This run uses the ASAP7 PDK with modified .lib files. The gates' delay, capacitance and power values were changed, so the results differ from those of the original ASAP7. The other PDK files (.lef, .gds, wire RC) are unchanged.

$ cat config.mk
export PLATFORM = asap7
export DESIGN_NAME = imu_bias_cal
export DESIGN_NICKNAME = d
export VERILOG_FILES = /design/src/rtl/imu_bias_cal_pkg.sv /design/src/rtl/imu_bias_cal_ch.sv /design/src/rtl/imu_bias_cal.sv
export SDC_FILE = /design/constraint.sdc
export NUM_CORES = 1
export LEC_CHECK = 0
export ABC_AREA = 1
export BC_NLDM_LIB_FILES = /design/modified/asap7sc7p5t_AO_RVT_FF_nldm_211120.lib /design/modified/asap7sc7p5t_INVBUF_RVT_FF_nldm_220122.lib /design/modified/asap7sc7p5t_OA_RVT_FF_nldm_211120.lib /design/modified/asap7sc7p5t_SIMPLE_RVT_FF_nldm_211120.lib /design/modified/asap7sc7p5t_SEQ_RVT_FF_nldm_220123.lib
export BUFFER_PORTS_ARGS = -buffer_cell BUFx2_ASAP7_75t_R
export CAP_MARGIN = 40
export CELL_PAD_IN_SITES_DETAIL_PLACEMENT = 0
export CELL_PAD_IN_SITES_GLOBAL_PLACEMENT = 1
export CORE_MARGIN = 2
export CORE_UTILIZATION = 50
export CORNER = BC
export CTS_CLUSTER_SIZE = 25
export DETAILED_ROUTE_END_ITERATION = 7
export HOLD_SLACK_MARGIN = 5.0
export PLACE_DENSITY = 0.88
export SLEW_MARGIN = 20
export SYNTH_ARGS = -nofsm -noshare
export SYNTH_HDL_FRONTEND = slang
export SYNTH_SLANG_ARGS = --single-unit
export TNS_END_PERCENT = 100
$ cat constraint.sdc
# times in ps, capacitances in fF
create_clock -name clk -period 497 [get_ports clk]
set_input_delay 49.7 -clock clk [delete_from_list [all_inputs] [get_ports clk]]
set_output_delay 49.7 -clock clk [all_outputs]
set_load 1 [all_outputs]
$ cat src/rtl/imu_bias_cal_pkg.sv
// Shared state encoding and saturating-subtract helper for the IMU gyro bias calibrator.
package imu_bias_cal_pkg;

    typedef enum logic [1:0] {
        S_DISCARD = 2'd0,
        S_ACC     = 2'd1,
        S_BIAS    = 2'd2,
        S_RUN     = 2'd3
    } state_t;

    // a - b evaluated one bit wider than the operands, clamped to a signed width-bit range
    function automatic logic signed [31:0] sat_sub(input logic signed [31:0] a,
                                                   input logic signed [31:0] b,
                                                   input int width);
        logic signed [32:0] d;
        logic signed [32:0] hi;
        logic signed [32:0] lo;
        d  = $signed({a[31], a}) - $signed({b[31], b});
        hi = (33'sd1 <<< (width - 1)) - 33'sd1;
        lo = -(33'sd1 <<< (width - 1));
        if (d > hi)
            return hi[31:0];
        else if (d < lo)
            return lo[31:0];
        else
            return d[31:0];
    endfunction

endpackage

$ cat src/rtl/imu_bias_cal_ch.sv
// One gyro axis: sums calibration samples, latches the floored mean as bias and
// emits bias-corrected, saturated samples one cycle after each run-mode strobe.
module bias_acc_ch
    import imu_bias_cal_pkg::*;
#(
    parameter int WIDTH    = 16,
    parameter int CAL_LOG2 = 6
) (
    input  logic                    clk,
    input  logic                    rst_n,
    input  logic                    acc_clr,
    input  logic                    acc_en,
    input  logic                    bias_ld,
    input  logic                    out_en,
    input  logic signed [WIDTH-1:0] sample,
    output logic signed [WIDTH-1:0] bias,
    output logic signed [WIDTH-1:0] corr
);

    logic signed [WIDTH+CAL_LOG2-1:0] acc;
    logic signed [WIDTH+CAL_LOG2-1:0] sample_ext;
    logic signed [31:0]               sample_32;
    logic signed [31:0]               bias_32;

    assign sample_ext = {{CAL_LOG2{sample[WIDTH-1]}}, sample};
    assign sample_32  = {{(32-WIDTH){sample[WIDTH-1]}}, sample};
    assign bias_32    = {{(32-WIDTH){bias[WIDTH-1]}}, bias};

    always_ff @(posedge clk or negedge rst_n) begin
        if (!rst_n) begin
            acc  <= '0;
            bias <= '0;
            corr <= '0;
        end else begin
            if (acc_clr)
                acc <= '0;
            else if (acc_en)
                acc <= acc + sample_ext;
            // Taking the WIDTH bits above the fraction is an arithmetic shift with floor rounding
            if (bias_ld)
                bias <= acc[CAL_LOG2 +: WIDTH];
            if (out_en)
                corr <= WIDTH'(sat_sub(sample_32, bias_32, WIDTH));
        end
    end

endmodule

$ cat src/rtl/imu_bias_cal.sv
// Gyro bias calibrator: drops settling samples, averages 2^CAL_LOG2 gyro samples, then
// forwards bias-corrected samples with 1-cycle latency. No backpressure: strobes outside run mode are consumed or dropped.
module imu_bias_cal
    import imu_bias_cal_pkg::*;
#(
    parameter int WIDTH    = 16,
    parameter int CAL_LOG2 = 6,
    parameter int DISCARD  = 8
) (
    input  logic                    clk,
    input  logic                    rst_n,
    input  logic                    in_valid,
    input  logic signed [WIDTH-1:0] accel_x_in,
    input  logic signed [WIDTH-1:0] accel_y_in,
    input  logic signed [WIDTH-1:0] accel_z_in,
    input  logic signed [WIDTH-1:0] gyro_x_in,
    input  logic signed [WIDTH-1:0] gyro_y_in,
    input  logic                    recal,
    output logic                    out_valid,
    output logic signed [WIDTH-1:0] accel_x_out,
    output logic signed [WIDTH-1:0] accel_y_out,
    output logic signed [WIDTH-1:0] accel_z_out,
    output logic signed [WIDTH-1:0] gyro_x_out,
    output logic signed [WIDTH-1:0] gyro_y_out,
    output logic                    cal_done,
    output logic signed [WIDTH-1:0] gyro_x_bias,
    output logic signed [WIDTH-1:0] gyro_y_bias
);

    localparam int CW_ACC  = CAL_LOG2 + 1;
    localparam int CW_DISC = $clog2(DISCARD + 1);
    localparam int CW      = (CW_ACC > CW_DISC) ? CW_ACC : CW_DISC;
    localparam logic [CW-1:0] DISC_LAST = CW'((DISCARD > 0) ? DISCARD - 1 : 0);
    localparam logic [CW-1:0] ACC_LAST  = CW'((1 << CAL_LOG2) - 1);

    state_t        state, state_nxt;
    logic [CW-1:0] cnt, cnt_nxt;
    logic          acc_clr, acc_en, bias_ld, out_en;

    always_ff @(posedge clk or negedge rst_n) begin
        if (!rst_n) begin
            state <= S_DISCARD;
            cnt   <= '0;
        end else begin
            state <= state_nxt;
            cnt   <= cnt_nxt;
        end
    end

    always_comb begin
        state_nxt = state;
        cnt_nxt   = cnt;
        acc_clr   = 1'b0;
        acc_en    = 1'b0;
        bias_ld   = 1'b0;
        out_en    = 1'b0;
        case (state)
            S_DISCARD: begin
                if (DISCARD == 0) begin
                    state_nxt = S_ACC;
                end else if (in_valid) begin
                    if (cnt == DISC_LAST) begin
                        cnt_nxt   = '0;
                        state_nxt = S_ACC;
                    end else begin
                        cnt_nxt = cnt + CW'(1);
                    end
                end
            end
            S_ACC: begin
                if (in_valid) begin
                    acc_en = 1'b1;
                    if (cnt == ACC_LAST) begin
                        cnt_nxt   = '0;
                        state_nxt = S_BIAS;
                    end else begin
                        cnt_nxt = cnt + CW'(1);
                    end
                end
            end
            S_BIAS: begin
                bias_ld   = 1'b1;
                state_nxt = S_RUN;
            end
            S_RUN: begin
                out_en = in_valid;
            end
            default: state_nxt = S_DISCARD;
        endcase
        // A restart request overrides whatever the current state wanted to do with this cycle
        if (recal) begin
            state_nxt = S_DISCARD;
            cnt_nxt   = '0;
            acc_clr   = 1'b1;
            acc_en    = 1'b0;
            bias_ld   = 1'b0;
            out_en    = 1'b0;
        end
    end

    assign cal_done = (state == S_RUN);

    always_ff @(posedge clk or negedge rst_n) begin
        if (!rst_n) begin
            out_valid   <= 1'b0;
            accel_x_out <= '0;
            accel_y_out <= '0;
            accel_z_out <= '0;
        end else begin
            out_valid <= out_en;
            if (out_en) begin
                accel_x_out <= accel_x_in;
                accel_y_out <= accel_y_in;
                accel_z_out <= accel_z_in;
            end
        end
    end

    bias_acc_ch #(.WIDTH(WIDTH), .CAL_LOG2(CAL_LOG2)) u_ch_x (
        .clk     (clk),
        .rst_n   (rst_n),
        .acc_clr (acc_clr),
        .acc_en  (acc_en),
        .bias_ld (bias_ld),
        .out_en  (out_en),
        .sample  (gyro_x_in),
        .bias    (gyro_x_bias),
        .corr    (gyro_x_out)
    );

    bias_acc_ch #(.WIDTH(WIDTH), .CAL_LOG2(CAL_LOG2)) u_ch_y (
        .clk     (clk),
        .rst_n   (rst_n),
        .acc_clr (acc_clr),
        .acc_en  (acc_en),
        .bias_ld (bias_ld),
        .out_en  (out_en),
        .sample  (gyro_y_in),
        .bias    (gyro_y_bias),
        .corr    (gyro_y_out)
    );

endmodule

$ cat asap7_excerpts/config.mk
# From asap7/config.mk (excerpt)
# The design's config.mk overrides what is set with ?=.
export DONT_USE_CELLS          = *x1p*_ASAP7* *xp*_ASAP7*
export DONT_USE_CELLS          += SDF* ICG*
export PLACE_DENSITY ?= 0.60
export MIN_ROUTING_LAYER       ?= M2
export MIN_CLK_ROUTING_LAYER   ?= M4
export MAX_ROUTING_LAYER       ?= M7
$ cat asap7_excerpts/tech.lef
# From asap7/lef/asap7_tech_1x_201209.lef (excerpt)
LAYER M1
  TYPE ROUTING ;
  DIRECTION VERTICAL ;
  PITCH 0.036 ;
  WIDTH 0.018 ;
END M1
LAYER M2
  TYPE ROUTING ;
  DIRECTION HORIZONTAL ;
  WIDTH 0.018 ;
  PITCH 0.045 0.036 ;
END M2
LAYER M3
  TYPE ROUTING ;
  DIRECTION VERTICAL ;
  PITCH 0.036 ;
  WIDTH 0.018 ;
END M3
LAYER M4
  TYPE ROUTING ;
  DIRECTION HORIZONTAL ;
  PITCH 0.048 ;
  WIDTH 0.024 ;
END M4
LAYER M5
  TYPE ROUTING ;
  DIRECTION VERTICAL ;
  PITCH 0.048 ;
  WIDTH 0.024 ;
END M5
LAYER M6
  TYPE ROUTING ;
  DIRECTION HORIZONTAL ;
  PITCH 0.064 ;
  WIDTH 0.032 ;
END M6
LAYER M7
  TYPE ROUTING ;
  DIRECTION VERTICAL ;
  PITCH 0.064 ;
  WIDTH 0.032 ;
  TYPE ROUTING ;
  DIRECTION VERTICAL ;
END M7
# From asap7/lef/asap7sc7p5t_28_R_1x_220121a.lef (excerpt)
SITE asap7sc7p5t
  CLASS CORE ;
  SIZE 0.054 BY 0.270 ;
END asap7sc7p5t
$ cat asap7_excerpts/setRC.tcl
# From asap7/setRC.tcl (excerpt)
# Resistance in kohm and capacitance in fF, per um of wire. Final timing uses extracted values instead.
set_layer_rc -layer M2 -resistance 4.62311E-02 -capacitance 1.84542E-01
set_layer_rc -layer M3 -resistance 3.63251E-02 -capacitance 1.53955E-01
set_layer_rc -layer M4 -resistance 2.03083E-02 -capacitance 1.89434E-01
set_layer_rc -layer M5 -resistance 1.93005E-02 -capacitance 1.71593E-01
set_layer_rc -layer M6 -resistance 1.18619E-02 -capacitance 1.76146E-01
set_layer_rc -layer M7 -resistance 1.25311E-02 -capacitance 1.47030E-01
set_wire_rc -signal -resistance 3.23151E-02 -capacitance 1.73323E-01
set_wire_rc -clock -resistance 5.13971E-02 -capacitance 1.44549E-01
$ cat asap7_excerpts/modified/cells.lib
/* Modified .lib (not the original ASAP7 values) */
/* An excerpt, not the whole library; the values are the modified ones that the flow read. Cells:
   for some kinds of gate, the type with the most total area after synthesis of run 1. Some cells of
   the worst setup path after layout of run 1 are included. Some of that path's arcs have their
   delay table, with only the index points near the path's slews and loads. Of an arc's conditions,
   only those that set its delay on the path are kept. The other tables are samples, cut to their
   first index points. All files have the units and conditions of the first. Other cells, attributes
   and tables are omitted. */
/* /design/modified/asap7sc7p5t_AO_RVT_FF_nldm_211120.lib (modified) */
library (asap7sc7p5t_AO_RVT_FF_nldm_211120) {
  delay_model : table_lookup;
  capacitive_load_unit (1,ff);
  leakage_power_unit : "1pW";
  time_unit : "1ps";
  voltage_unit : "1V";
  nom_voltage : 0.77;
  lu_table_template (delay_template_7x7_x1) {
    variable_1 : input_net_transition;
    variable_2 : total_output_net_capacitance;
  }
  cell (AO21x1_ASAP7_75t_R) {
    area : 0.08748;
    leakage_power () {
      value : 129.584;
    }
    pin (Y) {
      direction : output;
      function : "(A1 * A2) + (B)";
    }
    pin (A1) {
      direction : input;
      capacitance : 0.582808;
    }
    pin (A2) {
      direction : input;
      capacitance : 0.596123;
    }
    pin (B) {
      direction : input;
      capacitance : 0.596395;
    }
  }
  cell (AO22x1_ASAP7_75t_R) {
    area : 0.13122;
    pin (Y) {
      direction : output;
      function : "(A1 * A2) + (B1 * B2)";
      timing () {
        related_pin : "A2";
        timing_sense : positive_unate;
        timing_type : combinational;
        when : "(A1 * !B1 * !B2)";
        cell_rise (delay_template_7x7_x1) {
          index_1 ("40, 80, 160");
          index_2 ("0.72, 1.44, 2.88");
          values ( \
            "29.8888, 32.8607, 38.0855", \
            "36.5887, 39.6555, 44.7853", \
            "45.3069, 48.5431, 53.9063" \
          );
        }
      }
    }
    pin (A1) {
      direction : input;
      capacitance : 0.390214;
    }
    pin (A2) {
      direction : input;
      capacitance : 0.424027;
    }
    pin (B1) {
      direction : input;
      capacitance : 0.413117;
    }
    pin (B2) {
      direction : input;
      capacitance : 0.438161;
    }
  }
}
/* /design/modified/asap7sc7p5t_INVBUF_RVT_FF_nldm_220122.lib (modified) */
library (asap7sc7p5t_INVBUF_RVT_FF_nldm_211120) {
  lu_table_template (delay_template_7x7_x1) {
    variable_1 : input_net_transition;
    variable_2 : total_output_net_capacitance;
  }
  cell (BUFx2_ASAP7_75t_R) {
    area : 0.0729;
    leakage_power () {
      value : 73.062;
    }
    pin (Y) {
      direction : output;
      function : "A";
      timing () {
        related_pin : "A";
        timing_sense : positive_unate;
        timing_type : combinational;
        cell_rise (delay_template_7x7_x1) {
          index_1 ("5, 10");
          index_2 ("1.44, 2.88");
          values ( \
            "15.2713, 18.0235", \
            "17.1062, 19.8515" \
          );
        }
      }
    }
    pin (A) {
      direction : input;
      capacitance : 0.496256;
    }
  }
  cell (INVx1_ASAP7_75t_R) {
    area : 0.04374;
    leakage_power () {
      value : 40.7702;
    }
    pin (Y) {
      direction : output;
      function : "!A";
      timing () {
        related_pin : "A";
        timing_sense : negative_unate;
        timing_type : combinational;
        cell_rise (delay_template_7x7_x1) {
          index_1 ("20, 40, 80");
          index_2 ("1.44, 2.88");
          values ( \
            "14.0966, 19.6106", \
            "18.7712, 26.1577", \
            "25.364, 35.2104" \
          );
        }
      }
    }
    pin (A) {
      direction : input;
      capacitance : 0.663205;
    }
  }
  cell (INVx2_ASAP7_75t_R) {
    area : 0.05832;
    pin (Y) {
      direction : output;
      function : "!A";
      timing () {
        related_pin : "A";
        timing_sense : negative_unate;
        timing_type : combinational;
        cell_rise (delay_template_7x7_x1) {
          index_1 ("80, 160");
          index_2 ("11.52, 23.04, 46.08");
          values ( \
            "49.8462, 72.5216, 109.741", \
            "67.5688, 97.9928, 143.324" \
          );
        }
      }
    }
    pin (A) {
      direction : input;
      capacitance : 1.28084;
    }
  }
}
/* /design/modified/asap7sc7p5t_OA_RVT_FF_nldm_211120.lib (modified) */
library (asap7sc7p5t_OA_RVT_FF_nldm_211120) {
  lu_table_template (delay_template_7x7_x1) {
    variable_1 : input_net_transition;
    variable_2 : total_output_net_capacitance;
  }
  cell (OAI21x1_ASAP7_75t_R) {
    area : 0.11664;
    leakage_power () {
      value : 101.648;
    }
    pin (Y) {
      direction : output;
      function : "(!A1 * !A2) + (!B)";
      timing () {
        related_pin : "A1";
        timing_sense : negative_unate;
        timing_type : combinational;
        cell_rise (delay_template_7x7_x1) {
          index_1 ("5, 10");
          index_2 ("0.72, 1.44");
          values ( \
            "9.83509, 12.3067", \
            "11.7771, 14.2099" \
          );
        }
      }
    }
    pin (A1) {
      direction : input;
      capacitance : 1.26399;
    }
    pin (A2) {
      direction : input;
      capacitance : 1.1005;
    }
    pin (B) {
      direction : input;
      capacitance : 1.40647;
    }
  }
}
/* /design/modified/asap7sc7p5t_SIMPLE_RVT_FF_nldm_211120.lib (modified) */
library (asap7sc7p5t_SIMPLE_RVT_FF_nldm_250407) {
  lu_table_template (delay_template_7x7) {
    variable_1 : input_net_transition;
    variable_2 : total_output_net_capacitance;
  }
  power_lut_template (power_template_7x7) {
    variable_1 : input_transition_time;
    variable_2 : total_output_net_capacitance;
  }
  cell (AND3x1_ASAP7_75t_R) {
    area : 0.08748;
    cell_leakage_power : 63.8375;
    leakage_power () {
      value : 63.8375;
    }
    pin (Y) {
      direction : output;
      function : "(A * B * C)";
      timing () {
        related_pin : "A";
        timing_sense : positive_unate;
        timing_type : combinational;
        cell_rise (delay_template_7x7) {
          index_1 ("5, 10");
          index_2 ("0.72, 1.44, 2.88");
          values ( \
            "17.1568, 19.9452, 24.7066", \
            "18.5246, 21.2975, 26.0515" \
          );
        }
      }
    }
    pin (A) {
      direction : input;
      capacitance : 0.522658;
    }
    pin (B) {
      direction : input;
      capacitance : 0.489958;
    }
    pin (C) {
      direction : input;
      capacitance : 0.516334;
    }
  }
  cell (MAJx2_ASAP7_75t_R) {
    area : 0.13122;
    cell_leakage_power : 101.935;
    leakage_power () {
      value : 101.935;
    }
    pin (Y) {
      direction : output;
      function : "(A * B) + (A * C) + (B * C)";
      timing () {
        related_pin : "A";
        timing_sense : positive_unate;
        timing_type : combinational;
        cell_rise (delay_template_7x7) {
          index_1 ("5, 10, 20");
          index_2 ("1.44, 2.88");
          values ( \
            "13.2292, 15.2759", \
            "14.3789, 16.4225", \
            "16.6534, 18.6908" \
          );
        }
      }
    }
    pin (A) {
      direction : input;
      capacitance : 0.653488;
    }
    pin (B) {
      direction : input;
      capacitance : 1.23819;
    }
    pin (C) {
      direction : input;
      capacitance : 1.06629;
    }
  }
  cell (NAND2x1_ASAP7_75t_R) {
    area : 0.08748;
    cell_leakage_power : 97.8506;
    leakage_power () {
      value : 97.8506;
    }
    pin (Y) {
      direction : output;
      function : "(!A) + (!B)";
      timing () {
        related_pin : "A";
        timing_sense : negative_unate;
        timing_type : combinational;
        cell_rise (delay_template_7x7) {
          index_1 ("5, 10, 20");
          index_2 ("0.72, 1.44, 2.88");
          values ( \
            "8.14269, 10.2451, 14.3318", \
            "9.86368, 11.9786, 16.0931", \
            "12.909, 15.4254, 19.7022" \
          );
        }
      }
      internal_power () {
        related_pin : "B";
        rise_power (power_template_7x7) {
          index_1 ("5, 10");
          index_2 ("0.72, 1.44, 2.88");
          values ( \
            "0.251222, 0.274667, 0.296119", \
            "0.22913, 0.24947, 0.27313" \
          );
        }
      }
    }
    pin (A) {
      direction : input;
      capacitance : 1.14372;
    }
    pin (B) {
      direction : input;
      capacitance : 1.14538;
    }
  }
  cell (NOR2x1_ASAP7_75t_R) {
    area : 0.08748;
    cell_leakage_power : 44.038;
    leakage_power () {
      value : 44.038;
    }
    pin (Y) {
      direction : output;
      function : "(!A * !B)";
      timing () {
        related_pin : "B";
        timing_sense : negative_unate;
        timing_type : combinational;
        cell_rise (delay_template_7x7) {
          index_1 ("10, 20, 40");
          index_2 ("1.44, 2.88");
          values ( \
            "8.58139, 12.0536", \
            "10.8313, 14.8952", \
            "13.7463, 19.0528" \
          );
        }
        cell_fall (delay_template_7x7) {
          index_1 ("20, 40");
          index_2 ("1.44, 2.88, 5.76, 11.52, 23.04, 46.08");
          values ( \
            "10.3981, 14.2054, 20.4853, 32.7251, 57.0534, 105.554", \
            "13.2104, 18.2067, 25.9842, 38.5661, 62.9112, 111.432" \
          );
        }
      }
      internal_power () {
        related_pin : "B";
        rise_power (power_template_7x7) {
          index_1 ("5, 10, 20");
          index_2 ("0.72, 1.44, 2.88");
          values ( \
            "0.49536, 0.506808, 0.516015", \
            "0.482633, 0.492126, 0.504637", \
            "0.480383, 0.4852, 0.493179" \
          );
        }
      }
    }
    pin (A) {
      direction : input;
      capacitance : 1.1657;
    }
    pin (B) {
      direction : input;
      capacitance : 1.18148;
    }
  }
  cell (OR2x2_ASAP7_75t_R) {
    area : 0.08748;
    cell_leakage_power : 126.023;
    leakage_power () {
      value : 126.023;
    }
    pin (Y) {
      direction : output;
      function : "(A) + (B)";
      timing () {
        related_pin : "A";
        timing_sense : positive_unate;
        timing_type : combinational;
        cell_rise (delay_template_7x7) {
          index_1 ("5, 10");
          index_2 ("1.44, 2.88, 5.76");
          values ( \
            "12.284, 14.3095, 17.8803", \
            "13.6262, 15.6465, 19.2239" \
          );
        }
      }
    }
    pin (A) {
      direction : input;
      capacitance : 0.614307;
    }
    pin (B) {
      direction : input;
      capacitance : 0.612085;
    }
  }
  cell (TIEHIx1_ASAP7_75t_R) {
    area : 0.04374;
    cell_leakage_power : 1.3924;
    leakage_power () {
      value : 1.3924;
    }
    pin (H) {
      direction : output;
      function : "1";
    }
  }
  cell (XOR2x2_ASAP7_75t_R) {
    area : 0.16038;
    cell_leakage_power : 156.143;
    leakage_power () {
      value : 156.143;
    }
    pin (Y) {
      direction : output;
      function : "(A * !B) + (!A * B)";
      timing () {
        related_pin : "A";
        timing_sense : non_unate;
        timing_type : combinational;
        cell_rise (delay_template_7x7) {
          index_1 ("5, 10");
          index_2 ("1.44, 2.88");
          values ( \
            "20.8891, 23.227", \
            "22.216, 24.5576" \
          );
        }
      }
    }
    pin (A) {
      direction : input;
      capacitance : 0.985868;
    }
    pin (B) {
      direction : input;
      capacitance : 1.07092;
    }
  }
}
/* /design/modified/asap7sc7p5t_SEQ_RVT_FF_nldm_220123.lib (modified) */
library (asap7sc7p5t_SEQ_RVT_FF_nldm_220123) {
  lu_table_template (delay_template_7x7) {
    variable_1 : input_net_transition;
    variable_2 : total_output_net_capacitance;
  }
  power_lut_template (passive_power_template_7x1) {
    variable_1 : input_transition_time;
  }
  cell (DFFASRHQNx1_ASAP7_75t_R) {
    area : 0.37908;
    leakage_power () {
      value : 183.044;
    }
    pin (QN) {
      direction : output;
      function : "IQN";
      timing () {
        related_pin : "CLK";
        timing_sense : non_unate;
        timing_type : rising_edge;
        cell_fall (delay_template_7x7) {
          index_1 ("10, 20, 40");
          index_2 ("2.88, 5.76, 11.52");
          values ( \
            "44.9139, 53.8702, 68.3179", \
            "47.5222, 56.4789, 70.9241", \
            "51.3701, 60.3341, 74.7882" \
          );
        }
      }
    }
    pin (CLK) {
      direction : input;
      capacitance : 0.52831;
      internal_power () {
        when : "(!D * !RESETN * !SETN * !QN)";
        rise_power (passive_power_template_7x1) {
          index_1 ("5, 10");
          values ( \
            "0.311085, 0.306584" \
          );
        }
      }
    }
    pin (D) {
      direction : input;
      capacitance : 0.6546;
    }
    pin (RESETN) {
      direction : input;
      capacitance : 0.843054;
    }
    pin (SETN) {
      direction : input;
      capacitance : 1.22268;
    }
    ff (IQN,IQNN) {
      clear : "!SETN";
      clocked_on : "CLK";
      next_state : "!D";
      preset : "!RESETN";
    }
  }
}
Results with the modified .lib:
## Word level (Yosys, flattened, before mapping)

Cells that the tools add are included.

- Register bits: 166
- Input port bits: 84
- Output and inout bits: 114
- Word-level logic and storage cells: 64

- Add/sub/neg operators: 5
- $lt $le $gt $ge: 4
- Equal/unequal tests: 9
- Mux-type cells: 28
- Reductions and logical operators: 6

Operators with widths:

| kind | count |
|---|---|
| 22-bit two-way mux | 4 |
| 16-bit two-way mux | 4 |
| 22-bit by 16-bit adder with 22-bit output | 2 |
| 7-bit two-way mux | 5 |
| 17-bit by 16-bit > comparator with 1-bit output (second input constant) | 2 |
| 17-bit by 16-bit < comparator with 1-bit output (second input constant) | 2 |
| 16-bit by 16-bit subtractor with 17-bit output | 2 |
| 7-bit one-hot mux with 2 select lines | 1 |
| 3-bit inequality test (second input constant) | 4 |
| 2-bit two-way mux | 5 |
| 1-bit two-way mux | 8 |
| 7-bit by 1-bit adder with 7-bit output (second input constant) | 1 |
| 7-bit by 3-bit equality test with 1-bit output (second input constant) | 1 |
| 7-bit by 6-bit equality test with 1-bit output (second input constant) | 1 |
| 2-bit one-hot mux with 3 select lines | 1 |
| 5-bit AND reduction | 1 |
| 2-bit equality test (second input constant) | 2 |
| 4-bit nonzero test | 1 |
| 3-bit AND reduction | 1 |
| 3-bit nonzero test | 1 |
| 2-bit by 1-bit equality test with 1-bit output (second input constant) | 1 |
| 2-bit zero test | 1 |
| 2-bit nonzero test | 1 |

## Longest topological paths before layout

Gate-level depths: netlist of run 1.

- Depth after elaboration: 5
- Depth in mapped cells: 16
- Gate-level depth less buffers: 14

## By module

Synthesis of run 1 repeated with hierarchy kept, for this count alone.

- Cells, all modules: 1502
- Area total of the unflattened synthesis: 190.371 um^2

By module, submodules not included:

| module | times used | cells an instance | area an instance (um^2) | seq. area each (um^2) |
|---|---|---|---|---|
| bias_acc_ch | 2 | 609 | 74.766 | 20.470 |
| imu_bias_cal | 1 | 284 | 40.839 | 21.987 |

## Worst setup path after synthesis of run 1

No wires, ideal clock.

- Path type: in2reg
- Start: input port gyro_y_in[4]
- End: register u_ch_y.corr[0]
- Library setup time: 13.9 ps
- Data arrival time: 289.1 ps
- Required time: 483.1 ps
- Path slack: 194.0 ps
- Stages on the path: 14
- Path buffers: 2
- Path through: BUFx6f NAND2x2 INVx3 NOR2x2 AND3x4 NAND2x2 AO21x2 NAND2x1 FAx1 OA21x2 BUFx2 INVx5 AOI21x1 NOR2x1

- Word-level cells in the longest chain between the ends: 4
- Elaborated cells between the ends (all ways): 5
- Those cells by class: add/sub (1); order compare (2); mux (2)

Ends and longest elaborated chain:

| element | RTL line | text |
|---|---|---|
| start: declaration | imu_bias_cal.sv:17 | `input logic signed [WIDTH-1:0] gyro_y_in,` |
| 16-bit by 16-bit subtractor with 17-bit output * | imu_bias_cal_pkg.sv:18 | `d = $signed({a[31], a}) - $signed({b[31], b});` |
| 17-bit by 16-bit < comparator with 1-bit output | imu_bias_cal_pkg.sv:23 | `else if (d < lo)` |
| 16-bit two-way mux | imu_bias_cal_pkg.sv:23 |  |
| 16-bit two-way mux * | imu_bias_cal_pkg.sv:21 | `if (d > hi)` |
| end signal: assignment | imu_bias_cal_ch.sv:43 | `corr <= WIDTH'(sat_sub(sample_32, bias_32, WIDTH));` |
| end: declaration | imu_bias_cal_ch.sv:17 | `output logic signed [WIDTH-1:0] corr` |

Mark *: on every way between the ends. The rest lies on a longest branch, timed or not.
A chain may end at the register's enable or synchronous reset.

## Worst setup path in the final report of run 1

- Start: register state[1]
- End: register u_ch_y.acc[11]

- Word-level cells in the longest chain between the ends: 4

Ends and longest elaborated chain:

| element | RTL line | text |
|---|---|---|
| start: declaration | imu_bias_cal.sv:36 | `state_t state, state_nxt;` |
| start signal: assignment | imu_bias_cal.sv:45 | `state <= state_nxt;` |
| 2-bit by 1-bit equality test with 1-bit output | imu_bias_cal.sv:57 | `case (state)` |
| 1-bit two-way mux | imu_bias_cal.sv:57 |  |
| 1-bit two-way mux | imu_bias_cal.sv:91 | `if (recal) begin` |
| 2-bit nonzero test (no source line) | n/a |  |
| end signal: assignment | imu_bias_cal_ch.sv:38 | `acc <= acc + sample_ext;` |
| end: declaration | imu_bias_cal_ch.sv:20 | `logic signed [WIDTH+CAL_LOG2-1:0] acc;` |

No other way between the ends.

## Use of the excerpt's cells after synthesis of run 1

Cells by type:

| cell type | count | area (um^2) |
|---|---|---|
| DFFASRHQNx1 | 166 | 62.927 |
| NOR2x1 | 247 | 21.608 |
| NAND2x1 | 136 | 11.897 |
| AO21x1 | 133 | 11.635 |
| INVx1 | 266 | 11.635 |
| XOR2x2 | 62 | 9.944 |
| AND3x1 | 59 | 5.161 |
| MAJx2 | 37 | 4.855 |
| BUFx2 | 47 | 3.426 |
| OAI21x1 | 27 | 3.149 |
| OR2x2 | 21 | 1.837 |
| INVx2 | 12 | 0.700 |
| AO22x1 | 4 | 0.525 |
| TIEHIx1 | 1 | 0.044 |
| types not in the excerpt (31) | 318 | 40.270 |
| total | 1536 | 189.613 |

## Slew, load and delay along the final worst setup path of run 1

Loads are pin plus wire capacitance. Wire resistance can move a delay away from a plain table lookup.

- Path type: reg2reg
- Launch clock arrival: 72.9 ps

Arc by arc:

| cell type | pins | edge in and out | input wire delay (ps) | slew at the input (ps) | load (fF) | arc delay (ps) |
|---|---|---|---|---|---|---|
| DFFASRHQNx1 | CLK->QN | rise->fall | 0.0 | 15.3 | 8.31 | 60.9 |
| INVx1 | A->Y | fall->rise | 1.4 | 52.0 | 1.78 | 22.6 |
| NOR2x1 | B->Y | rise->fall | 0.1 | 28.0 | 3.86 | 17.9 |
| NOR2x1 | B->Y | fall->rise | 0.5 | 27.2 | 2.43 | 14.9 |
| NOR2x1 | B->Y | rise->fall | 0.1 | 20.0 | 23.48 | 52.7 |
| INVx2 | A->Y | fall->rise | 3.8 | 121.8 | 28.01 | 91.2 |
| AO22x1 | A2->Y | rise->rise | 7.3 | 138.2 | 0.87 | 43.6 |

- Data arrival time: 390.0 ps
- Required time: 554.7 ps
- Path slack: 164.6 ps

Results with the modified .lib:
==> out/metrics.cfg, run 1 <==
[grt]
grt_overflow=0
grt_pass1_vias=12600
track_usage_pct=9.38
grt_pass1_wl_um=6780
grt_start_max_net_pins=85

[yosys]
synth_top_area_share_pct=33.2
yosys.area.top_type=DFFASRHQNx1
synth_cell_types=45
syn_area_sq_um=190
synth-main-ff-cell=DFFASRHQNx1
ys_warn_count=1
syn_avg_cell_area_sq_um=0.123
async_flop_share_pct=100
syn-instance-count=1536
synthTopCellsByArea=DFFASRHQNx1 33%, NOR2x1 11%, NAND2x1 6.3%
ys_ff_latch=166
ys_seq_area_share_pct=33.2

[drt]
routedWlPerCell_um=2.09
drc_errors=0
wl_m4_um=384
dr.pass1.iters=4
m3_length_um=2010
num_vias=13900
wl_m2_um=1780
ant_nets=0
wl_um=4300
drt_iter0_drc=320
vias_per_cell=6.76

[clock_network]
clock_latency_ps=74
cts_setup_buffers=0
cts_made_buffers=17
cts.htree.levels=4
tritoncts=done
clock-sinks=166
clockRootBuffer=BUFx4
path_clk_slew_ps=15
cts.path.max_buffers=2

[cells_and_area]
nets=1996
area_delta_synth_final_pct=15.7
drive_above_1_share_pct=29.2
layout.cells.non_filler=2059
final_cell_mix=266 x INVx1, 247 x NOR2x1, 246 x BUFx2, 166 x DFFASRHQNx1, 166 x TIEHIx1
utilization_pct=59.0
diodes=0
layout.cells.most_common=INVx1

[pwr]
leakagePower_nw=130
ir_drop_v=0.00394
p_per_area_nw_per_um2=13000

[status]
status=complete, no violations

[setup_path]
end_kind=register
critPathArrivalTime_ps=390
crit_type=reg2reg
path_max_fanout=28
critPathLaunchType=register
critical_path_required_ps=555

[place]
dp_cells=1978
port-buffer-count=197
hpwlAfterDp_um=3360
place.gp.congestion=0.582

[floorplanning]
core_sq_um=372
row_count=71
start_util_pct=51.0
fp.dieW_um=23.5
die_area_sq_um=551
die_height_um=23.5
io_pins=198

[worst_hold_path]
hold_class=in2reg

[sta]
timing.final.crit_share_pct=66.9
fin_skew_ps=5.11
finalSetupTns_ps=0
rsz0062_at_grt=no
timing.final.hold_violations=0
max_freq_mhz=3010
drv_slew=0
worstMarginPinSlew_ps=170
slew-limit-headroom_pct=47.0
layout_min_cycle_time_ps=332
setup_viol=0

[job]
cap_violations=0

==> report_power, final <==
group	internal [W]	leakage (nW)	switching [W]
Combinational	0.000750	109	0.000828
Clock	0.000302	4.11	0.000209
Sequential	0.000636	17.0	0.000130
==> metrics by stage <==
stage               power (W)  hold slack, ps  setup slack (ps)  cell area, sq um
finish                0.00285            14.9               165               219
global route          0.00297            10.1               150               219
CTS                   0.00287            9.82               166               219
detailed placement    0.00234            48.4               165               210
global placement      0.00233            47.9               172               210
floorplan             0.00201            34.0               194               197
==> state kept, by name, summed over array words and instances (netlist names) <==
name	flops
state	2
out_valid	1
u_ch_y.bias	16
u_ch_x.acc	22
cnt	7
accel_y_out	16
accel_z_out	16
u_ch_y.acc	22
accel_x_out	16
u_ch_x.bias	16
u_ch_y.corr	16
u_ch_x.corr	16
==> cell type report <==
type	instances	area, sq um
fill	2067	152
multi-input combinational	1014	107
clock inverter	8	1.18
sequential	166	62.9
tie	166	7.26
inverter	285	12.9
tap	142	4.14
clock buffer	22	4.23
timing repair buffer	256	19.3
==> synthesized netlist by cell type, types with 21 or more instances <==
master	instances
NOR2x1	247
OAI21x1	27
XOR2x2	62
NAND2x1	136
MAJx2	37
OR2x2	21
DFFASRHQNx1	166
AND2x2	52
AND3x1	59
BUFx2	47
INVx1	266
AOI21x1	92
XNOR2x2	44
AO21x1	133
==> worst max-delay path, stage by stage, from the launching register on <==
cell	delay, ps
DFFASRHQNx1	61
INVx1	23
NOR2x1	18
NOR2x1	15
NOR2x1	53
INVx2	91
AO22x1	44
==> worst paths after layout <==
path	endpoint	slack, ps	start	depth (start not counted)
max in group asynchronous	accel_x_out[9]	359	rst_n	4
hold reg to reg	u_ch_x.corr[8]	49	u_ch_x.corr[8]	3
hold / removal	u_ch_x.acc[0]	15	gyro_x_in[0]	3
setup reg to reg	u_ch_y.acc[11]	165	state[1]	6
min in group asynchronous	out_valid	19	rst_n	3
setup / recovery	u_ch_y.acc[11]	165	state[1]	6
==> timing repair <==
item,in CTS,in global routing
endpoints found under the hold margin,55,3
hold buffers,49,1
resized for setup,0,0
==> kinds of logic (layout without fill, tap and decap cells) <==
kind of cell	after synthesis	in the layout	synth area share, %
other	1	166	0.0231
buffers and inverters	355	571	10.2
adder cells (fa/ha/maj)	43	43	3.21
XOR/XNOR	112	112	9.52
AND/OR/NAND/NOR	559	559	27.4
flip-flops	166	166	33.2
AO/OA/AOI/OAI	300	300	16.5
==> per-layer routing <==
layer,part of all wire [%],vias to the layer above,global-route usage (%)
M3,47,843,18.2
M2,41,7677,23.3
M1,-,5285,-
M4,8.9,114,2.19
M7,0,-,0
M5,2.9,0,2.25
M6,0,0,0
Note: power is estimated with default switching activity, not from simulation.
==> run 2: changes to the inputs <==
CORE_UTILIZATION = 42   (was 50)
PLACE_DENSITY = 0.79   (was 0.88)
clock period = 270 ps   (was 497 ps; I/O delays follow)
Results with the modified .lib:
==> run 2 against run 1 <==
Against the previous run: the run now ends with setup timing unresolved; first-iteration DRC count is 27% lower; flip-flop and latch count unchanged; critical path depth increased by 8; via count is 4.7% higher; wire length increased by 5.9%; clock-buffer cell count up 1; clock skew grew 0.47 ps; combinational power is 99% higher; fmax is 19% higher.
==> out/metrics.cfg, run 2 (synthesis gave the netlist of run 1 again) <==
[sta]
max_freq_mhz=3570  ; was 3010 MHz
layout_min_cycle_time_ps=280  ; was 332 ps
rsz0062_at_grt=yes  ; was no
slew-limit-headroom_pct=28.0  ; was 47.0%
whs_ps=8.35  ; was 14.9 ps
setup_viol=15  ; was 0
drv_slew=0  ; unchanged
layout_setup_ws_ps=-9.96  ; was 165 ps
fin_skew_ps=5.58  ; was 5.11 ps
timing.final.hold_violations=0  ; unchanged
timing.final.crit_share_pct=104  ; was 66.9%
worstMarginPinSlew_ps=231  ; was 170 ps

[clock_network]
clock_latency_ps=75  ; was 74 ps
clockRootBuffer=BUFx4  ; unchanged
path_clk_slew_ps=16  ; was 15 ps
cts_made_buffers=17  ; unchanged
cts.path.max_buffers=2  ; unchanged
cts.htree.levels=4  ; unchanged
tritoncts=done  ; unchanged
clock-sinks=166  ; unchanged

[floorplanning]
start_util_pct=42.5  ; was 51.0%
die_height_um=25.2  ; was 23.5 um
io_pins=198  ; unchanged
row_count=78  ; was 71
core_sq_um=446  ; was 372 sq um
die_area_sq_um=637  ; was 551 sq um
fp.dieW_um=25.2  ; was 23.5 um

[place]
place.gp.congestion=0.583  ; was 0.582
port-buffer-count=197  ; unchanged
hpwlAfterDp_um=3530  ; was 3360 um

[cells_and_area]
layout.cells.most_common=BUFx2  ; was INVx1
fill_cells=2433  ; was 2067
reg.largest.list=u_ch_x.acc: 22 flops, u_ch_y.acc: 22 flops  ; unchanged
nets=2191  ; was 1996
regArea_sq_um=62.9  ; unchanged
area_delta_synth_final_pct=24.1  ; was 15.7%
diodes=0  ; unchanged
multi_input_area_sq_um=107  ; about the same
drive_above_1_share_pct=35.7  ; was 29.2%
final_cell_mix=335 x BUFx2, 265 x INVx1, 247 x NOR2x1, 166 x DFFASRHQNx1, 166 x TIEHIx1  ; was 266 x INVx1, 247 x NOR2x1, 246 x BUFx2, 166 x DFFASRHQNx1, 166 x TIEHIx1

[drt]
drc_errors=0  ; unchanged
drt_iter0_drc=234  ; was 320
num_vias=14600  ; was 13900
wl_um=4560  ; was 4300 um
m3_length_um=2150  ; was 2010 um
dr.pass1.iters=3  ; was 4
wl_m4_um=398  ; was 384 um
vias_per_cell=6.43  ; was 6.76
ant_nets=0  ; unchanged
routedWlPerCell_um=2.01  ; was 2.09 um
wl_m2_um=1880  ; was 1780 um

[grt]
grt_pass1_vias=13300  ; was 12600
grt_overflow=0  ; unchanged
grt_pass1_wl_um=7120  ; was 6780 um
track_usage_pct=8.51  ; was 9.38%
grt_start_max_net_pins=53  ; was 85

[status]
violations=setup timing
status=finished, violations left  ; was complete, no violations

[setup_path]
path_max_fanout=6  ; was 28
critPathArrivalTime_ps=341  ; was 390 ps
crit_type=reg2reg  ; unchanged
end_kind=register  ; unchanged
critical_path_required_ps=331  ; was 555 ps
critPathLaunchType=register  ; unchanged

[job]
cap_violations=0  ; unchanged

[worst_hold_path]
hold_class=in2reg  ; unchanged

[pwr]
p_per_area_nw_per_um2=23400  ; was 13000 nW/um^2
ir_drop_v=0.00860  ; was 0.00394 V
leakagePower_nw=143  ; was 130 nW
p_total_w=0.00552  ; was 0.00285 W

run 2: area by class of cell:
cell class,count,area share [%]
multi-input cells,1014,45.7
tie cells,166,3.09
flip-flops and latches,166,26.7
repair inverters,1,0.0372
repair buffers,450,14.8
inverters,285,5.52
well taps,156,1.93
clock inverters,5,0.186
clock buffers,23,2.01
run 2: what timing repair did:
action / CTS / global route
pin swaps: 6 / 8
gates cloned: 1 / 0
setup buffers: 6 / 10
setup endpoints to repair: 13 / 31
hold buffers: 137 / 2
resized for setup: 3 / 5
endpoints found under the hold margin: 111 / 2
run 2: stage by stage:
stage / setup TNS, ps / setup slack, ps / utilization, % / instances / area (sq um)
after floorplan: -255 / -19.0 / - / 1701 / 197
after global placement: -93.6 / -8.14 / 49.0 / 2082 / 218
after detailed placement: -171 / -15.8 / 49.0 / 2082 / 218
after CTS: -104 / -10.5 / 52.5 / 2254 / 234
after global routing: -371 / -24.0 / 52.8 / 2266 / 235
final: -128 / -9.96 / 52.8 / 2266 / 235
run 2: worst paths after layout:
path | startpoint | to | slack (ps) | cells past startpoint
min in group asynchronous | rst_n | cnt[2] | 9 | 4
max in group asynchronous | rst_n | u_ch_x.acc[17] | 167 | 4
hold / removal | gyro_y_in[0] | u_ch_y.corr[1] | 8 | 6
setup / recovery | u_ch_x.bias[4] | u_ch_x.corr[3] | -10 | 14
hold reg to reg | u_ch_y.corr[14] | u_ch_y.corr[14] | 48 | 3
setup reg to reg | u_ch_x.bias[4] | u_ch_x.corr[3] | -10 | 14
run 2: power breakdown:
group          internal (W)  total [W]  switching [W]
logic               0.00156    0.00315        0.00159
clock network      0.000615   0.000979       0.000363
registers           0.00117    0.00139       0.000220
total               0.00335    0.00552        0.00217
run 2: layer usage:
layer / GRT usage, % / part of all wire (%)
M7: 0 / 0
M4: 2.10 / 8.7
M6: 0 / 0
M3: 16.5 / 47
M2: 20.8 / 41
M5: 2.16 / 2.9
run 2: worst max-delay path: stages, from the launching register on:
cell	delay, ps
DFFASRHQNx1	55
NAND2x2	17
INVx3	10
NOR2x2	10
NAND2x2	9
NOR2x2	9
NAND2x2	7
AOI21x1	18
NAND2x2	10
NAND2x1	12
FAx1	28
OA21x2	39
INVx5	16
AOI21x1	13
NOR2x1	10
==> run 3: changes to the inputs <==
--- a/config.mk
+++ b/config.mk
@@ -15,5 +15,4 @@
 export CORE_UTILIZATION = 42
 export CORNER = BC
-export CTS_CLUSTER_SIZE = 25
 export DETAILED_ROUTE_END_ITERATION = 7
 export HOLD_SLACK_MARGIN = 5.0
==> constraint.sdc (replaced) <==
# times in ps, capacitances in fF
create_clock -name clk -period 270 [get_ports clk]
set_input_delay 27 -clock clk [delete_from_list [all_inputs] [get_ports clk]]
set_output_delay 27 -clock clk [all_outputs]
set_load 10 [all_outputs]
Results with the modified .lib:
==> run 3 against run 2 <==
Against the previous run: die area unchanged; cell count up 1.4%; sequential share of layout area is 0.34 points lower; critical endpoint is now u_ch_x.corr[0]; the run still ends with setup timing unresolved; largest cell class unchanged; clock-buffer cell count decreased by 1.
==> out/metrics.cfg, run 3 (synthesis gave the netlist of run 1 again) <==
[pwr]
leakagePower_nw=145  ; was 143 nW
ir_drop_v=0.0147  ; was 0.00860 V
p_per_area_nw_per_um2=27200  ; was 23400 nW/um^2

[sta]
layout_min_cycle_time_ps=276  ; was 280 ps
slew-limit-headroom_pct=43.0  ; was 28.0%
layout_setup_ws_ps=-6.04  ; was -9.96 ps
finalSetupTns_ps=-67.4  ; was -128 ps
setup_viol=20  ; was 15
drv_slew=0  ; unchanged
max_freq_mhz=3620  ; was 3570 MHz
worstMarginPinSlew_ps=182  ; was 231 ps
rsz0062_at_grt=yes  ; unchanged
fin_skew_ps=5.69  ; was 5.58 ps
timing.final.crit_share_pct=102  ; was 104%
timing.final.hold_violations=0  ; unchanged

[clock_network]
clock-sinks=166  ; unchanged
cts.path.max_buffers=2  ; unchanged
cts.htree.levels=4  ; unchanged
path_clk_slew_ps=16  ; about the same
clockRootBuffer=BUFx4  ; unchanged
tritoncts=done  ; unchanged
clock_latency_ps=76  ; was 75 ps
cts_made_buffers=17  ; unchanged

[job]
cap_violations=0  ; unchanged

[cells_and_area]
layout.cells.non_filler=2298  ; was 2266
diodes=0  ; unchanged
layout.cells.most_common=BUFx2  ; unchanged
utilization_pct=53.5  ; was 52.8%
area_delta_synth_final_pct=25.7  ; was 24.1%
nets=2219  ; was 2191
reg.largest.list=u_ch_x.acc: 22 flops, u_ch_y.acc: 22 flops  ; unchanged
final_cell_mix=359 x BUFx2, 261 x INVx1, 247 x NOR2x1, 166 x DFFASRHQNx1, 166 x TIEHIx1  ; was 335 x BUFx2, 265 x INVx1, 247 x NOR2x1, 166 x DFFASRHQNx1, 166 x TIEHIx1
design_area_sq_um=238  ; was 235 sq um
drive_above_1_share_pct=36.9  ; was 35.7%

[floorplanning]
row_count=78  ; unchanged
io_pins=198  ; unchanged
fp.dieW_um=25.2  ; unchanged
start_util_pct=42.5  ; unchanged
die_area_sq_um=637  ; unchanged
core_sq_um=446  ; unchanged
die_height_um=25.2  ; unchanged

[grt]
track_usage_pct=8.67  ; was 8.51%
grt_overflow=0  ; unchanged
m2_usage_pct=20.7  ; was 20.8%
grt_pass1_vias=13700  ; was 13300
grt_start_max_net_pins=53  ; unchanged
grt_use_m3_pct=17.2  ; was 16.5%
grt_pass1_wl_um=7210  ; was 7120 um
use_m4_pct=2.00  ; was 2.10%
grt-busiest-layer=M2  ; unchanged

[place]
dp_cells=2085  ; was 2082
place.gp.congestion=0.585  ; was 0.583
hpwlAfterDp_um=3560  ; was 3530 um
pre_cts_slack_ps=-14.0  ; was -15.8 ps
port-buffer-count=197  ; unchanged
place_area_sq_um=219  ; was 218 sq um

[setup_path]
end_kind=register  ; unchanged
critPathArrivalTime_ps=338  ; was 341 ps
r2r-start=u_ch_x.bias[4]  ; unchanged
critPathLaunchType=register  ; unchanged
critical_path_required_ps=331  ; about the same
crit_path_start=u_ch_x.bias[4]  ; unchanged
path_max_fanout=6  ; unchanged
crit_type=reg2reg  ; unchanged

[drt]
routedWlPerCell_um=2.01  ; about the same
ant_nets=0  ; unchanged
wl_um=4610  ; was 4560 um
num_vias=14800  ; was 14600
drt_iter0_drc=253  ; was 234
dr.pass1.iters=3  ; unchanged
drc_errors=0  ; unchanged
vias_per_cell=6.43  ; about the same

[worst_hold_path]
hp-start=gyro_x_in[1]  ; was gyro_y_in[0]
hold_class=in2reg  ; unchanged

[status]
violations=setup timing  ; unchanged
status=finished, violations left  ; unchanged

## run 3: changes by cell type in the layout (fill, tap and decap cells not counted), moves of 2 or more
| cell | delta |
|---|---|
| BUFx2 | +24 |
| CKINVDCx6p67 | +2 |
| INVx1 | -4 |
| INVx4 | +6 |
## run 3: final timing paths
path | depth (start not counted) | endpoint | slack [ps]
max | 12 | u_ch_x.corr[0] | -6
min | 5 | u_ch_x.acc[1] | 11
max reg2reg | 12 | u_ch_x.corr[0] | -6
min reg2reg | 3 | u_ch_y.corr[1] | 48
max in group asynchronous | 4 | u_ch_x.acc[18] | 175
min in group asynchronous | 4 | u_ch_x.acc[1] | 14
## run 3: layout make-up
type                    instances  area, sq um
clock buffers                  22         4.36
clock inverters                10         1.46
fillers                      2392          207
inverters                     285         13.1
multi-input cells            1014          107
flip-flops and latches        166         62.9
well taps                     156         4.55
tie cells                     166         7.26
repair buffers                477         37.1
repair inverters                2        0.175
## run 3: critical path, cell delays in order, from the launching register on
cell         delay [ps]
DFFASRHQNx1          55
NAND2x2              17
AO21x1               18
INVx1                11
AOI21x1              15
AOI21x1              19
NAND2x2              12
NAND2x1              10
FAx1                 26
OA21x2               38
INVx4                18
AOI21x1              12
NOR2x1                9
## run 3: where the power goes
part,total (W),internal [W],switching (W)
Clock,0.000982,0.000584,0.000398
Combinational,0.00410,0.00160,0.00250
Sequential,0.00139,0.00117,0.000224
## run 3: per-stage QoR
step	hold slack [ps]	total power, W
final	10.6	0.00647
after global routing	6.12	0.00668
after CTS	5.01	0.00647
after detailed placement	48.5	0.00540
after global placement	48.3	0.00538
after floorplan	11.3	0.00462
## run 3: timing repair
action / in CTS / in global routing
hold buffers: 164 / 0
gates cloned: 1 / 1
gates resized for setup: 6 / 9
setup buffers: 7 / 8
hold endpoints to repair: 109 / 0
pin swaps: 8 / 7
setup endpoints to repair: 13 / 31
## run 3: layer usage
layer	up-vias	wire, um
M7	-	0
M6	0	0
M5	0	152
M4	119	374
M3	748	2200
M2	8169	1890
M1	5733	-
